===== config.mk =====
export PLATFORM = ihp-sg13g2
export DESIGN_NAME = core_ecc_scheduler
export DESIGN_NICKNAME = d
export VERILOG_FILES = /design/src/rtl/core_ecc_pkg.sv /design/src/rtl/core_ecc_scheduler_ecc_unit.sv /design/src/rtl/core_ecc_scheduler.sv
export SDC_FILE = /design/constraint.sdc
export NUM_CORES = 1
export LEC_CHECK = 0
export ABC_AREA = 1
export BUFFER_PORTS_ARGS = -buffer_cell sg13g2_buf_1
export CORE_MARGIN = 20
export CORE_UTILIZATION = 59
export DETAILED_ROUTE_END_ITERATION = 10
export PLACE_DENSITY_LB_ADDON = 0.3
export REMOVE_ABC_BUFFERS = 1
export SLEW_MARGIN = 20
export SYNTH_ARGS = -nofsm -noshare
export SYNTH_HDL_FRONTEND = slang
export SYNTH_SLANG_ARGS = --single-unit

===== constraint.sdc =====
create_clock -name clk -period 4.4 [get_ports clk]
set_input_delay 0.66 -clock clk [delete_from_list [all_inputs] [get_ports clk]]
set_output_delay 0.66 -clock clk [all_outputs]
set_load 0.02 [all_outputs]

===== src/rtl/core_ecc_pkg.sv =====
// Shared types and Hamming(7,4) helpers for the ECC scheduler.
package core_ecc_pkg;

    typedef enum logic [1:0] {
        IDLE     = 2'd0,
        ENC_HOLD = 2'd1,
        DEC_HOLD = 2'd2
    } state_t;

    localparam logic [1:0] CTRL_NET_DEF = 2'd2;

    // Corrected bucket word plus the syndrome that produced it.
    typedef struct packed {
        logic [7:0] word;
        logic [2:0] syn;
    } corr_t;

    // {data[7:4], addr[3:0]} -> {codeword[10:4], addr[3:0]}
    function automatic logic [10:0] ham_encode(input logic [7:0] w);
        logic [10:0] o;
        o       = '0;
        o[3:0]  = w[3:0];
        o[6]    = w[4];
        o[8]    = w[5];
        o[9]    = w[6];
        o[10]   = w[7];
        o[4]    = o[6] ^ o[8] ^ o[10];
        o[5]    = o[6] ^ o[9] ^ o[10];
        o[7]    = o[8] ^ o[9] ^ o[10];
        return o;
    endfunction

    // Single-bit correction; a double-bit error is miscorrected silently.
    function automatic corr_t ham_correct(input logic [10:0] f);
        logic [6:0] r;
        logic [2:0] s;
        corr_t      c;
        r    = f[10:4];
        s[0] = r[0] ^ r[2] ^ r[4] ^ r[6];
        s[1] = r[1] ^ r[2] ^ r[5] ^ r[6];
        s[2] = r[3] ^ r[4] ^ r[5] ^ r[6];
        if (s != 3'd0)
            r[s - 3'd1] = ~r[s - 3'd1];
        c.word = {r[6], r[5], r[4], r[2], f[3:0]};
        c.syn  = s;
        return c;
    endfunction

endpackage


===== src/rtl/core_ecc_scheduler_ecc_unit.sv =====
// Combinational Hamming engine shared by the encode and decode paths.
module ecc_unit
    import core_ecc_pkg::*;
(
    input  logic [7:0]  enc_in,
    input  logic [10:0] dec_in,
    output logic [10:0] enc_out,
    output logic [7:0]  dec_word,
    output logic [2:0]  dec_syn
);

    corr_t corr;

    // Both directions evaluated every cycle; the top picks what it registers.
    always_comb begin
        enc_out  = ham_encode(enc_in);
        corr     = ham_correct(dec_in);
        dec_word = corr.word;
        dec_syn  = corr.syn;
    end

endmodule


===== src/rtl/core_ecc_scheduler.sv =====
// Arbitrates generator and router traffic onto one shared ECC engine.
module core_ecc_scheduler
    import core_ecc_pkg::*;
#(
    parameter logic [1:0] CTRL_NET = CTRL_NET_DEF,
    parameter int         CNT_W    = 16
) (
    input  logic             clk,
    input  logic             reset,
    input  logic             dg_valid,
    output logic             dg_ready,
    input  logic [7:0]       dg_data,
    input  logic             rt_valid,
    output logic             rt_ready,
    input  logic [10:0]      rt_data,
    output logic             net_valid,
    input  logic             net_ready,
    output logic [10:0]      net_data,
    output logic [1:0]       net_ctrl,
    output logic             db_valid,
    input  logic             db_ready,
    output logic [7:0]       db_data,
    output logic             err_corrected,
    output logic             busy,
    output logic [CNT_W-1:0] enc_count,
    output logic [CNT_W-1:0] dec_count,
    output logic [CNT_W-1:0] corr_count
);

    localparam logic [CNT_W-1:0] CNT_ONE = CNT_W'(1);

    state_t      state, state_nxt;
    logic        pri, pri_nxt;
    logic        dg_hs, rt_hs;
    logic [10:0] enc_flit;
    logic [7:0]  dec_word;
    logic [2:0]  dec_syn;

    ecc_unit u_ecc (
        .enc_in   (dg_data),
        .dec_in   (rt_data),
        .enc_out  (enc_flit),
        .dec_word (dec_word),
        .dec_syn  (dec_syn)
    );

    assign net_valid = (state == ENC_HOLD);
    assign db_valid  = (state == DEC_HOLD);
    assign busy      = (state != IDLE);
    assign dg_hs     = dg_ready;
    assign rt_hs     = rt_ready;

    // Grant/next-state: pri only flips when both sides compete in IDLE.
    always_comb begin
        state_nxt = state;
        pri_nxt   = pri;
        dg_ready  = 1'b0;
        rt_ready  = 1'b0;
        case (state)
            IDLE: begin
                dg_ready = dg_valid && (!rt_valid || !pri);
                rt_ready = rt_valid && (!dg_valid || pri);
                if (dg_valid && rt_valid)
                    pri_nxt = ~pri;
                if (dg_ready)
                    state_nxt = ENC_HOLD;
                else if (rt_ready)
                    state_nxt = DEC_HOLD;
            end
            ENC_HOLD: if (net_ready) state_nxt = IDLE;
            DEC_HOLD: if (db_ready)  state_nxt = IDLE;
            default:  state_nxt = IDLE;
        endcase
    end

    // FSM and priority pointer.
    always_ff @(posedge clk) begin
        if (reset) begin
            state <= IDLE;
            pri   <= 1'b0;
        end else begin
            state <= state_nxt;
            pri   <= pri_nxt;
        end
    end

    // Output registers load only on the input handshake, so they hold under backpressure.
    always_ff @(posedge clk) begin
        if (reset) begin
            net_data      <= '0;
            net_ctrl      <= '0;
            db_data       <= '0;
            err_corrected <= 1'b0;
        end else begin
            if (dg_hs) begin
                net_data <= enc_flit;
                net_ctrl <= CTRL_NET;
            end
            if (rt_hs)
                db_data <= dec_word;
            err_corrected <= rt_hs && (dec_syn != 3'd0);
        end
    end

    // Saturating event counters.
    always_ff @(posedge clk) begin
        if (reset) begin
            enc_count  <= '0;
            dec_count  <= '0;
            corr_count <= '0;
        end else begin
            if (dg_hs && enc_count != '1)
                enc_count <= enc_count + CNT_ONE;
            if (rt_hs && dec_count != '1)
                dec_count <= dec_count + CNT_ONE;
            if (rt_hs && dec_syn != 3'd0 && corr_count != '1)
                corr_count <= corr_count + CNT_ONE;
        end
    end

endmodule


===== ihp-sg13g2_excerpts/config.mk =====
# Some lines of ihp-sg13g2/config.mk
# A value set with ?= is a default, which the design's own settings replace.
export DONT_USE_CELLS += \
sg13g2_lgcp_1 \
sg13g2_sighold \
sg13g2_slgcp_1 \
sg13g2_dfrbp_2
export IO_PLACER_V ?= Metal2
export IO_PLACER_H ?= Metal3
export MIN_ROUTING_LAYER    ?= Metal2
export MAX_ROUTING_LAYER    ?= Metal5

===== ihp-sg13g2_excerpts/tech.lef =====
# Some lines of ihp-sg13g2/lef/sg13g2_tech.lef
LAYER Metal1
  TYPE ROUTING ;
  DIRECTION HORIZONTAL ;
  PITCH 0.42 ;
  WIDTH 0.16 ;
END Metal1
LAYER Metal2
  TYPE ROUTING ;
  DIRECTION VERTICAL ;
  PITCH 0.48 ;
  WIDTH 0.20 ;
END Metal2
LAYER Metal3
  TYPE ROUTING ;
  DIRECTION HORIZONTAL ;
  PITCH 0.42 ;
  WIDTH 0.20 ;
END Metal3
LAYER Metal4
  TYPE ROUTING ;
  DIRECTION VERTICAL ;
  PITCH 0.48 ;
  WIDTH 0.20 ;
END Metal4
LAYER Metal5
  TYPE ROUTING ;
  DIRECTION HORIZONTAL ;
  PITCH 0.42 ;
  WIDTH 0.20 ;
END Metal5
# Some lines of ihp-sg13g2/lef/sg13g2_stdcell.lef
SITE CoreSite
  CLASS CORE ;
  SIZE 0.48 BY 3.78 ;
END CoreSite

===== ihp-sg13g2_excerpts/setRC.tcl =====
# Some lines of ihp-sg13g2/setRC.tcl
# Resistance in kohm and capacitance in pF, per um of wire. Final timing uses extracted values instead.
set_layer_rc -layer Metal2 -resistance 2.53519E-03 -capacitance 1.69121E-04
set_layer_rc -layer Metal3 -resistance 1.54329E-03 -capacitance 1.82832E-04
set_layer_rc -layer Metal4 -resistance 6.31424E-04 -capacitance 1.66454E-04
set_layer_rc -layer Metal5 -resistance 6.84051E-04 -capacitance 8.57431E-05
set_wire_rc -signal -resistance 2.07259E-03 -capacitance 1.73072E-04
set_wire_rc -clock -resistance 2.48603E-03 -capacitance 1.44812E-04

===== ihp-sg13g2_excerpts/cells.lib =====
/* Parts of the Liberty data used for synthesis and timing (excerpt, values as in the source). It
   holds, for a selection of cell families, the type with the most total area after synthesis of the
   first run. It also covers part of the worst setup path after synthesis of the first run. Some of
   that path's arcs have their delay table, with only the index points near the path's slews and
   loads. Of an arc's conditions, only those that set its delay on the path are kept. The other
   tables are samples, cut to their first index points. Other cells, attributes and tables are
   omitted. */
/* ihp-sg13g2/lib/sg13g2_stdcell_typ_1p20V_25C.lib */
library (sg13g2_stdcell_typ_1p20V_25C) {
  delay_model : table_lookup;
  capacitive_load_unit (1,pf);
  leakage_power_unit : "1pW";
  time_unit : "1ns";
  voltage_unit : "1V";
  nom_temperature : 25;
  nom_voltage : 1.2;
  operating_conditions (sg13g2_stdcell_typ_1p20V_25C) {
    process : 1;
    temperature : 25;
    voltage : 1.2;
  }
  lu_table_template (TIMING_DELAY_7x7ds1) {
    variable_1 : input_net_transition;
    variable_2 : total_output_net_capacitance;
  }
  power_lut_template (passive_POWER_7x1ds1) {
    variable_1 : input_transition_time;
  }
  cell (sg13g2_a21oi_1) {
    area : 9.072;
    cell_leakage_power : 114.477;
    pin (Y) {
      direction : "output";
      function : "!((A1*A2)+B1)";
      max_capacitance : 0.3;
    }
    pin (A1) {
      direction : "input";
      capacitance : 0.00301392;
    }
    pin (A2) {
      direction : "input";
      capacitance : 0.00304949;
    }
    pin (B1) {
      direction : "input";
      capacitance : 0.00287829;
    }
  }
  cell (sg13g2_buf_1) {
    area : 7.2576;
    pin (X) {
      direction : "output";
      function : "A";
      max_capacitance : 0.3;
      timing () {
        related_pin : "A";
        timing_sense : positive_unate;
        timing_type : combinational;
        cell_rise (TIMING_DELAY_7x7ds1) {
          index_1 ("0.0186, 0.0966");
          index_2 ("0.039, 0.0648, 0.108");
          values ( \
            "0.158891, 0.230819, 0.350969", \
            "0.192875, 0.26469, 0.385024" \
          );
        }
        cell_fall (TIMING_DELAY_7x7ds1) {
          index_1 ("0.0186, 0.0966, 0.174");
          index_2 ("0.001, 0.0234, 0.039");
          values ( \
            "0.0526983, 0.107891, 0.142774", \
            "0.0854813, 0.142136, 0.177085", \
            "0.105421, 0.163464, 0.198522" \
          );
        }
      }
    }
    pin (A) {
      direction : "input";
      capacitance : 0.00226339;
    }
  }
  cell (sg13g2_dfrbpq_1) {
    area : 48.9888;
    cell_leakage_power : 510.516;
    pin (Q) {
      direction : "output";
      function : "IQ";
      max_capacitance : 0.3;
    }
    pin (CLK) {
      direction : "input";
      capacitance : 0.00276968;
      internal_power () {
        rise_power (passive_POWER_7x1ds1) {
          index_1 ("0.0186, 0.0966, 0.174");
          values ( \
            "0.0110468, 0.0106605, 0.0106869" \
          );
        }
      }
    }
    pin (D) {
      direction : "input";
      capacitance : 0.00141962;
    }
    pin (RESET_B) {
      direction : "input";
      capacitance : 0.00508666;
    }
    ff (IQ,IQN) {
      clear : "RESET_B'";
      clocked_on : "CLK";
      next_state : "D";
    }
  }
  cell (sg13g2_inv_1) {
    area : 5.4432;
    pin (Y) {
      direction : "output";
      function : "!(A)";
      max_capacitance : 0.3;
      timing () {
        related_pin : "A";
        timing_sense : negative_unate;
        timing_type : combinational;
        cell_rise (TIMING_DELAY_7x7ds1) {
          index_1 ("0.0186, 0.0966, 0.174");
          index_2 ("0.001, 0.0234");
          values ( \
            "0.0205647, 0.0848969", \
            "0.0398334, 0.127379", \
            "0.0494593, 0.16103" \
          );
        }
      }
    }
    pin (A) {
      direction : "input";
      capacitance : 0.00286745;
    }
  }
  cell (sg13g2_nand2_1) {
    area : 7.2576;
    cell_leakage_power : 81.2456;
    pin (Y) {
      direction : "output";
      function : "!(A*B)";
      max_capacitance : 0.3;
    }
    pin (A) {
      direction : "input";
      capacitance : 0.00288593;
    }
    pin (B) {
      direction : "input";
      capacitance : 0.00297812;
    }
  }
  cell (sg13g2_nor2b_1) {
    area : 9.072;
    pin (Y) {
      direction : "output";
      function : "!(A+!B_N)";
      max_capacitance : 0.3;
      timing () {
        related_pin : "B_N";
        timing_sense : positive_unate;
        timing_type : combinational;
        cell_rise (TIMING_DELAY_7x7ds1) {
          index_1 ("0.0186, 0.0966, 0.174");
          index_2 ("0.001, 0.0234");
          values ( \
            "0.0718906, 0.203199", \
            "0.105429, 0.236985", \
            "0.126989, 0.258726" \
          );
        }
      }
    }
    pin (A) {
      direction : "input";
      capacitance : 0.00292348;
    }
    pin (B_N) {
      direction : "input";
      capacitance : 0.00226593;
    }
  }
  cell (sg13g2_o21ai_1) {
    area : 9.072;
    pin (Y) {
      direction : "output";
      function : "!((A1+A2)*B1)";
      max_capacitance : 0.3;
      timing () {
        related_pin : "B1";
        timing_sense : negative_unate;
        timing_type : combinational;
        when : "(!A1 * A2)";
        cell_fall (TIMING_DELAY_7x7ds1) {
          index_1 ("0.0966, 0.174");
          index_2 ("0.001, 0.0234");
          values ( \
            "0.0513187, 0.164905", \
            "0.0623565, 0.198658" \
          );
        }
      }
    }
    pin (A1) {
      direction : "input";
      capacitance : 0.00337155;
    }
    pin (A2) {
      direction : "input";
      capacitance : 0.0033406;
    }
    pin (B1) {
      direction : "input";
      capacitance : 0.00320963;
    }
  }
  cell (sg13g2_xnor2_1) {
    area : 14.5152;
    cell_leakage_power : 194.767;
    pin (Y) {
      direction : "output";
      function : "!(A^B)";
      max_capacitance : 0.3;
    }
    pin (A) {
      direction : "input";
      capacitance : 0.00562179;
    }
    pin (B) {
      direction : "input";
      capacitance : 0.00508831;
    }
  }
}

==> Word level (Yosys, flattened, before mapping) <==
Index checks and enable logic that the tools add are counted.
{ "totals": {"ff_bits": 72, "inputBits": 25, "out_inout_bits": 75, "wordCells": 71} }
{ "op_classes": {"n_addsub": 4, "order_cmp": 2, "eq_ne": 8, "n_mux": 13, "n_bitwise": 17, "n_reduce_logical": 18} }
{ "ops": {"columns": ["op", "n"], "rows": [
  ["$add 16x1->16 const B", 3],
  ["$ne 16x16->1 const B", 3],
  ["$xor 1x1->1", 15],
  ["$logic_and 1x1->1", 8],
  ["$mux 2", 4],
  ["$bwmux 7", 1],
  ["$mux 7", 1],
  ["$pmux 2 s3", 1],
  ["$lt 3x4->1 const B", 1],
  ["$mux 1", 4],
  ["$ne 2x1->1 const B", 2],
  ["$bmux 1 s3", 1],
  ["$demux 1 s3", 1],
  ["$ge 3x1->1 const B", 1],
  ["$logic_not 1->1", 3],
  ["$ne 3x3->1 const B", 1],
  ["$reduce_and 3->1", 1],
  ["$reduce_bool 3->1", 1],
  ["$sub 3x1->3 const B", 1],
  ["$eq 2x1->1 const B", 1],
  ["$eq 2x2->1 const B", 1],
  ["$logic_not 2->1", 1],
  ["$logic_or 1x1->1", 2],
  ["$not 1->1", 2],
  ["other kinds (2)", 2]
]} }

==> Logic depth before layout (Yosys ltp) <==
Gate-level depths: netlist of the first run.
{ "logic_depth": {"depth_word": 10, "depth_mapped": 17, "ltp_nobuf": 15} }

==> Hierarchy <==
Synthesis of the first run repeated with hierarchy kept, for this count alone.
{ "hier_totals": {"hier_cells": 517, "area_unflattened_um2": 7437.2} }
{ "by_module_without_submodules": {"columns": ["module", "n_inst", "cells_each", "area_each_um2", "seq_area_each_um2"], "rows": [
  ["core_ecc_scheduler", 1, 449, 6778.6, 3527.2],
  ["ecc_unit", 1, 68, 658.6, 0.0]
]} }

==> Least setup slack after synthesis of the first run <==
No wires, ideal clock.
{ "synth_path": {"path_kind": "in2out", "from": "input port rt_valid", "to": "output port rt_ready", "arrival_time_ns": 1.229, "required_time_ns": 3.740, "path_slack_ns": 2.511, "stages": 5, "path_buffers": 2, "path_cell_list": "nor2b_1 -> o21ai_1 -> buf_1 -> inv_1 -> buf_1"} }
{ "synth_via": {"elab_chain_cells": 2} }
{ "synth_lines": {"columns": ["item", "line", "rtl"], "rows": [
  ["start: declaration", "core_ecc_scheduler.sv:13", "input logic rt_valid,"],
  ["$logic_and 1x1->1", "core_ecc_scheduler.sv:62", "rt_ready = rt_valid && (!dg_valid || pri);"],
  ["$mux 1", "core_ecc_scheduler.sv:59", "case (state)"],
  ["end: declaration", "core_ecc_scheduler.sv:14", "output logic rt_ready,"]
]} }
Every way passes these cells.

==> Worst setup path after layout of the first run <==
{ "layout_path": {"from": "register dec_count[1]", "to": "register dec_count[3]"} }
{ "layout_via": {"elab_chain_cells": 2, "word_cells_on_any_way": 3, "cone_classes": "add/sub: 1; eq/ne: 1; reduce/logical: 1"} }
{ "layout_lines": {"columns": ["item", "line", "rtl"], "rows": [
  ["start: declaration", "core_ecc_scheduler.sv:26", "output logic [CNT_W-1:0] dec_count,"],
  ["start signal: assignment", "core_ecc_scheduler.sv:115", "dec_count <= dec_count + CNT_ONE;"],
  ["branches (longest 2 deep; another with $add 16x1->16)", null, null]
]} }
Several ways; the timed one is not identified.
A chain may end at the register's enable or synchronous reset.

==> Use of the excerpt's cells after synthesis of the first run <==
{ "synth_cells_by_type": {"columns": ["cell", "n", "area_um2"], "rows": [
  ["dfrbpq_1", 72, 3527.2],
  ["a21oi_1", 59, 535.2],
  ["nand2_1", 70, 508.0],
  ["xnor2_1", 30, 435.5],
  ["inv_1", 52, 283.0],
  ["o21ai_1", 23, 208.7],
  ["buf_1", 12, 87.1],
  ["nor2b_1", 8, 72.6],
  ["other types (24)", 164, 1647.4],
  ["total", 490, 7304.7]
]} }

==> Slew, load and delay along the worst setup path after synthesis of the first run <==
No wires, ideal clock.
{ "synth_path_start": {"path_kind": "in2out", "input_arrival_ns": 0.6600} }
{ "synth_arcs": {"columns": ["cell", "arc", "edges", "input_transition_ns", "load_cap_pF", "arc_delay_ns", "out_arrival_ns"], "rows": [
  ["nor2b_1", "B_N to Y", "rise to rise", 0.0000, 0.0088, 0.1097, 0.7697],
  ["o21ai_1", "B1 to Y", "rise to fall", 0.1000, 0.0022, 0.0581, 0.8278],
  ["buf_1", "A to X", "fall to fall", 0.0411, 0.0287, 0.1297, 0.9574],
  ["inv_1", "A to Y", "fall to rise", 0.0958, 0.0085, 0.0688, 1.0263],
  ["buf_1", "A to X", "rise to rise", 0.0563, 0.0488, 0.2026, 1.2288]
]} }
{ "synth_capture": {"arrival_time_ns": 1.2288, "required_time_ns": 3.7400, "path_slack_ns": 2.5112} }

==> results of run 1 <==
## kinds of logic (layout without fill, tap and decap cells)
group / after synthesis / count (layout) / synth area share
buf+inv: 77 / 203 / 0.0763
flops: 72 / 72 / 0.483
compound gates: 88 / 88 / 0.113
other cells: 2 / 73 / 0.00199
xor+xnor: 33 / 33 / 0.0656
simple gates: 218 / 218 / 0.260
## worst min-delay path by stage
stage | startpoint | cells past startpoint | slack [ns] | to
global placement | net_data[3]$_SDFFE_PP0P_ | 2 | 0.27 | net_data[3]$_SDFFE_PP0P_
global route | net_data[10]$_SDFFE_PP0P_ | 2 | 0.30 | net_data[10]$_SDFFE_PP0P_
finish | net_data[10]$_SDFFE_PP0P_ | 2 | 0.28 | net_data[10]$_SDFFE_PP0P_
floorplan | pri$_SDFFE_PP0P_ | 2 | 0.29 | pri$_SDFFE_PP0P_
CTS | net_data[10]$_SDFFE_PP0P_ | 2 | 0.29 | net_data[10]$_SDFFE_PP0P_
detailed placement | net_data[10]$_SDFFE_PP0P_ | 2 | 0.28 | net_data[10]$_SDFFE_PP0P_
## power by group through the flow
| stage | logic, mW | registers (mW) | clock network [mW] |
|---|---|---|---|
| after detailed placement | 0.191 | 0.963 | 0 |
| after floorplan | 0.108 | 0.981 | 0 |
| after global routing | 0.216 | 0.958 | 0.492 |
| after CTS | 0.192 | 0.954 | 0.466 |
| after global placement | 0.184 | 0.961 | 0 |
| final | 0.191 | 0.954 | 0.454 |
## sequential cells by signal, indices dropped and copies added, names as in the netlist
name	count
corr_count	16
dec_count	16
enc_count	16
net_data	11
db_data	8
state	2
err_corrected	1
net_ctrl	1
pri	1
## final cells by class
| type | instances | area [um^2] |
|---|---|---|
| flip-flops and latches | 72 | 3530 |
| multi-input cells | 339 | 3210 |
| fillers | 538 | 2830 |
| repair buffers | 123 | 893 |
| tie cells | 73 | 530 |
| clock buffers | 17 | 392 |
| inverters | 55 | 319 |
| clock inverters | 8 | 43.5 |
## synth_stat cells, drive strengths merged
cell type / instances
nand2: 79
dfrbpq: 72
a21oi: 64
inv: 55
nor2: 53
nand3: 36
xnor2: 30
o21ai: 23
buf: 22
nor3: 17
nand2b: 12
nor2b: 9
nand4: 5
or2: 3
xor2: 3
and3: 2
a22oi: 1
and2: 1
nand3b: 1
tiehi: 1
tielo: 1
## routing by layer
metal | GRT usage | vias to the layer above | routed length, um
Metal1 | - | 1956 | -
Metal2 | 0.243 | 1556 | 7830
Metal3 | 0.117 | 121 | 5360
Metal4 | 0.00119 | 0 | 645
Metal5 | 0 | - | 0
## critical path, stage by stage (launching register included)
cell and delay, ns:
dfrbpq_1 0.21, nand2_2 0.07, nor2_2 0.10, nand2_2 0.08, nor2_1 0.15, nand2_2 0.10, nor2_2 0.09, nand2_2 0.08
nor2_2 0.08, nand3_1 0.11, nor2b_2 0.11, nand4_1 0.33, nand2_1 0.20, buf_1 0.18, buf_1 0.19, nand2b_1 0.09
nand2_1 0.04, nor2_1 0.04
==> results.yml, run 1 <==
run_status:
  status: "finished, violations left"
  failed_checks: "max-fanout violations"
power:
  power_density_nw_per_um2: 180
  p_int_mw: 1.28
  power.total_mw: 1.60
  p_clk_frac: 0.284
  peakVddDrop_mv: 2.07
  swShare: 0.200
  switching_power_mw: 0.320
  leakage_nw: 220
  p_seq_frac: 0.596
  combPwrFrac: 0.120
critical_path:
  r2r-start: "dec_count[1]$_SDFFE_PP0P_"
  worstPathArrival_ns: 2.59
  endpoint: "dec_count[3]$_SDFFE_PP0P_"
  end_kind: "flop"
  critical_path.max_fanout: 8
  critPathLaunchType: "flop"
  cp-startpoint: "dec_count[1]$_SDFFE_PP0P_"
  cp.required_ns: 4.61
  rr_worst_depth: 17
  critPathKind: "flop to flop"
  r2r-end: "dec_count[3]$_SDFFE_PP0P_"
  reg2reg_setup_slack_ns: 2.02
grt:
  grt_usage: 0.0863
  grt_overflow: 0
  grt_pass1_wl_um: 22900
  grt_pass1_vias: 3540
  antenna_found_initial: 0
  grt_max_degree: 17
sta:
  min_period_ns: 2.38
  drv_fanout: 1
  timing_max_transition_violations_final: 0
  grt_setup_unrepaired: "false"
  slew_headroom: 0.840
  fin_skew_ns: 0.00509
  fmax_ghz: 0.421
  tightest_slew_ns: 0.400
  fin_ws_ns: 2.02
  setup_viol: 0
  whs_ns: 0.285
  final_hold_viol_count: 0
  period_share: 0.540
  fin_tns_setup_ns: 0
routing:
  drc_errors: 0
  avgRoutedWirePerCell_um: 20.1
  drtIter0Drc: 233
  num_vias: 3633
  first_pass_iters: 4
  antenna_left: 0
  viasPerCell: 5.29
  wirelength_um: 13800
yosys:
  synth_cell_type_count: 32
  ys_ff_latch: 72
  synth_area_leaders: "dfrbpq_1 (48%), a21oi_1 (7.3%), nand2_1 (7.0%)"
  synth_warnings: 1
  synth_area_leader_cell: "dfrbpq_1"
  syn_avg_cell_area_um2: 14.9
  ys_seq_area_frac: 0.483
  synthesis.instances: 490
  syn-cell-area_um2: 7300
  synth_top_area_frac: 0.483
floorplanning:
  rows: 28
  nWellTaps: 0
  start_util: 0.622
  fp.dieArea_um2: 22900
  ios: 100
  die_h_um: 151
  die_w_um: 151
  core_area_um2: 11700
final_layout:
  fin_area_um2: 8910
  post-route-util: 0.759
  final_common_cell: "buf_1"
  layout-drive-gt1-share: 0.0859
  layout_common_cells: "buf_1 (123), dfrbpq_1 (72), tiehi (72)"
  final_cells: 687
  fin_nets: 706
  areaGrowthSynthToFinish_pct: 22.0
  num_antenna_cells: 0
placement:
  portBuffers: 98
  dp_hpwl_um: 11200
  gp_congestion: 0.512
  place_inst: 662
  pre_cts_slack_ns: 2.07
  dpl_cell_area_um2: 8480
clock_tree:
  hold_buffers: 0
  path_clk_slew_ns: 0.03
  numCtsBuffers: 17
  cts_sinks: 72
  root_buffer: "buf_4"
  clockBufferDepth: 2
  ctsResizeCount: 0
  clkLatencyLatePin_ns: 0.33
  htree_levels: 4
  cts_setup_buffers: 0
  cts_tree: "done"
min_path:
  hold_path.class: "flop to flop"
job:
  maxCapViolCount: 0
Note: power is estimated with default switching activity, not from simulation.
==> run 2, diff against run 1 <==
Settings changed: ABC_AREA 1 to 0, CORE_UTILIZATION 59 to 56.
Clock period 4.4 ns to 2.44 ns, I/O delays scaled along.
==> results.yml, run 2 <==
final_layout:
  fin_nets: 718
  multi_input_area_um2: 3790
  final_common_cell: "buf_1"
  areaGrowthSynthToFinish_pct: 20.5
  seqCellArea_um2: 3530
  nFillCells: 666
  num_antenna_cells: 0
  layout_common_cells: "buf_1 (132), dfrbpq_1 (72), tiehi (72)"
  final_cells: 699
  layout-drive-gt1-share: 0.0386
  largestRegisters: "corr_count x16, dec_count x16, enc_count x16"
sta:
  fmax_ghz: 0.581
  fin_tns_setup_ns: 0
  slew_headroom: 0.835
  final_hold_viol_count: 0
  period_share: 0.706
  tightest_slew_ns: 0.413
  fin_ws_ns: 0.718
  setup_viol: 0
  min_period_ns: 1.72
  grt_setup_unrepaired: "false"
  timing_max_transition_violations_final: 0
  drv_fanout: 1
  fin_skew_ns: 0.00903
routing:
  dr.max_layer_used: "Metal4"
  drtIter0Drc: 288
  antenna_left: 0
  num_vias: 4011
  metal3_length_um: 6270
  avgRoutedWirePerCell_um: 22.7
  wl_metal4_um: 754
  wirelength_um: 15900
  wl_metal2_um: 8850
  first_pass_iters: 4
  drc_errors: 0
  viasPerCell: 5.74
clock_tree:
  hold_buffers: 0
  numCtsBuffers: 17
  cts_setup_buffers: 0
  clkLatencyLatePin_ns: 0.33
  cts_tree: "done"
  clockBufferDepth: 2
  root_buffer: "buf_4"
  cts_sinks: 72
  ctsResizeCount: 0
  htree_levels: 4
  path_clk_slew_ns: 0.03
yosys:
  dominantRegCellSynth: "dfrbpq_1"
  synth_area_leader_cell: "dfrbpq_1"
  synth_commonest_cells: "dfrbpq_1 (72), nor2_1 (62), nand2_1 (61)"
  synth_most_common_cell: "dfrbpq_1"
  synth_comb_area_leader: "simple AND/OR/NAND/NOR gates"
  synth_xor_area_frac: 0.0712
  synth_area_leaders: "dfrbpq_1 (46%), nor2_1 (5.8%), nand2_1 (5.7%)"
  synth_cell_type_count: 36
  synth-simple-area-share: 0.287
  synthMuxAreaShare: 0.0281
  syn-cell-area_um2: 7750
  synth_compound_area_frac: 0.102
  synth_warnings: 1
  syn_avg_cell_area_um2: 15.3
  ys_seq_area_frac: 0.455
  synth_top_area_frac: 0.455
  ys_ff_latch: 72
  synthesis.instances: 505
floorplanning:
  ios: 100
  fp.dieArea_um2: 24900
  rows: 30
  start_util: 0.584
  core_area_um2: 13300
  nWellTaps: 0
  die_w_um: 158
  die_h_um: 158
run_status:
  status: "finished, violations left"
  failed_checks: "max-fanout violations"
placement:
  dp_hpwl_um: 12800
  portBuffers: 98
  pre_cts_slack_ns: 0.501
  place_inst: 674
  gp_congestion: 0.517
grt:
  antenna_found_initial: 0
  grt_overflow: 0
  grt_max_degree: 17
  grt_usage: 0.0888
  grt_pass1_wl_um: 25000
  grt_pass1_vias: 3906
critical_path:
  cp.required_ns: 2.07
  critical_path.max_fanout: 8
  r2r-start: "corr_count[1]$_SDFFE_PP0P_"
  end_kind: "output port"
  cp-startpoint: "state[0]$_SDFFE_PP0P_"
  worstPathArrival_ns: 1.36
  reg2reg_setup_slack_ns: 0.92
  critPathLaunchType: "flop"
  critPathKind: "flop to output port"
power:
  power_density_nw_per_um2: 294
  leakage_nw: 285
  peakVddDrop_mv: 3.92
min_path:
  worstHoldStart: "dg_data[0]"
  hold_path.class: "input pin to flop"
job:
  maxCapViolCount: 0
-- run 2: per-stage QoR --
stage	total power [mW]	util	hold WS, ns	cell area (um^2)
detailed placement	1.94	0.671	0.289	8910
global placement	1.93	0.671	0.277	8910
floorplan	1.83	-	0.270	7950
CTS	2.76	0.703	0.180	9340
finish	2.75	0.703	0.199	9340
global route	2.84	0.703	0.175	9340
-- run 2: cell families (layout without fill, tap and decap cells) --
group           after synthesis  in the layout
compound gates               78             78
xor+xnor                     38             38
buf+inv                      53            176
flops                        72             72
mux                          12             12
other cells                   2             73
simple gates                250            250
-- run 2: report_power, final --
part	internal (mW)	switching (mW)
logic	0.0831	0.177
registers	1.65	0.0178
clock network	0.503	0.321
total	2.23	0.516
-- run 2: worst paths after layout --
kind                                                    to  depth (start not counted)
worst max register to register  corr_count[4]$_SDFFE_PP0P_                          6
worst min register to register    net_data[7]$_SDFFE_PP0P_                          2
worst min-delay path              net_data[0]$_SDFFE_PP0P_                          3
worst max-delay path                              dg_ready                          5
-- run 2: area by class of cell --
class / instances / area share
inverter: 19 / 0.0113
clock buffer: 17 / 0.0419
tie: 73 / 0.0567
timing repair buffer: 132 / 0.103
multi-input combinational: 378 / 0.405
sequential: 72 / 0.378
clock inverter: 8 / 0.00466
-- run 2: critical path, stage by stage, from the launching register on --
cell,delay [ns]
dfrbpq_1,0.20
nor2_2,0.10
nand3_1,0.25
buf_1,0.19
inv_1,0.13
buf_1,0.15
-- run 2: routing by layer --
metal   GRT usage  vias up
Metal5          0        -
Metal4    0.00168        0
Metal3      0.121      144
Metal2      0.247     1775
Metal1          -     2092
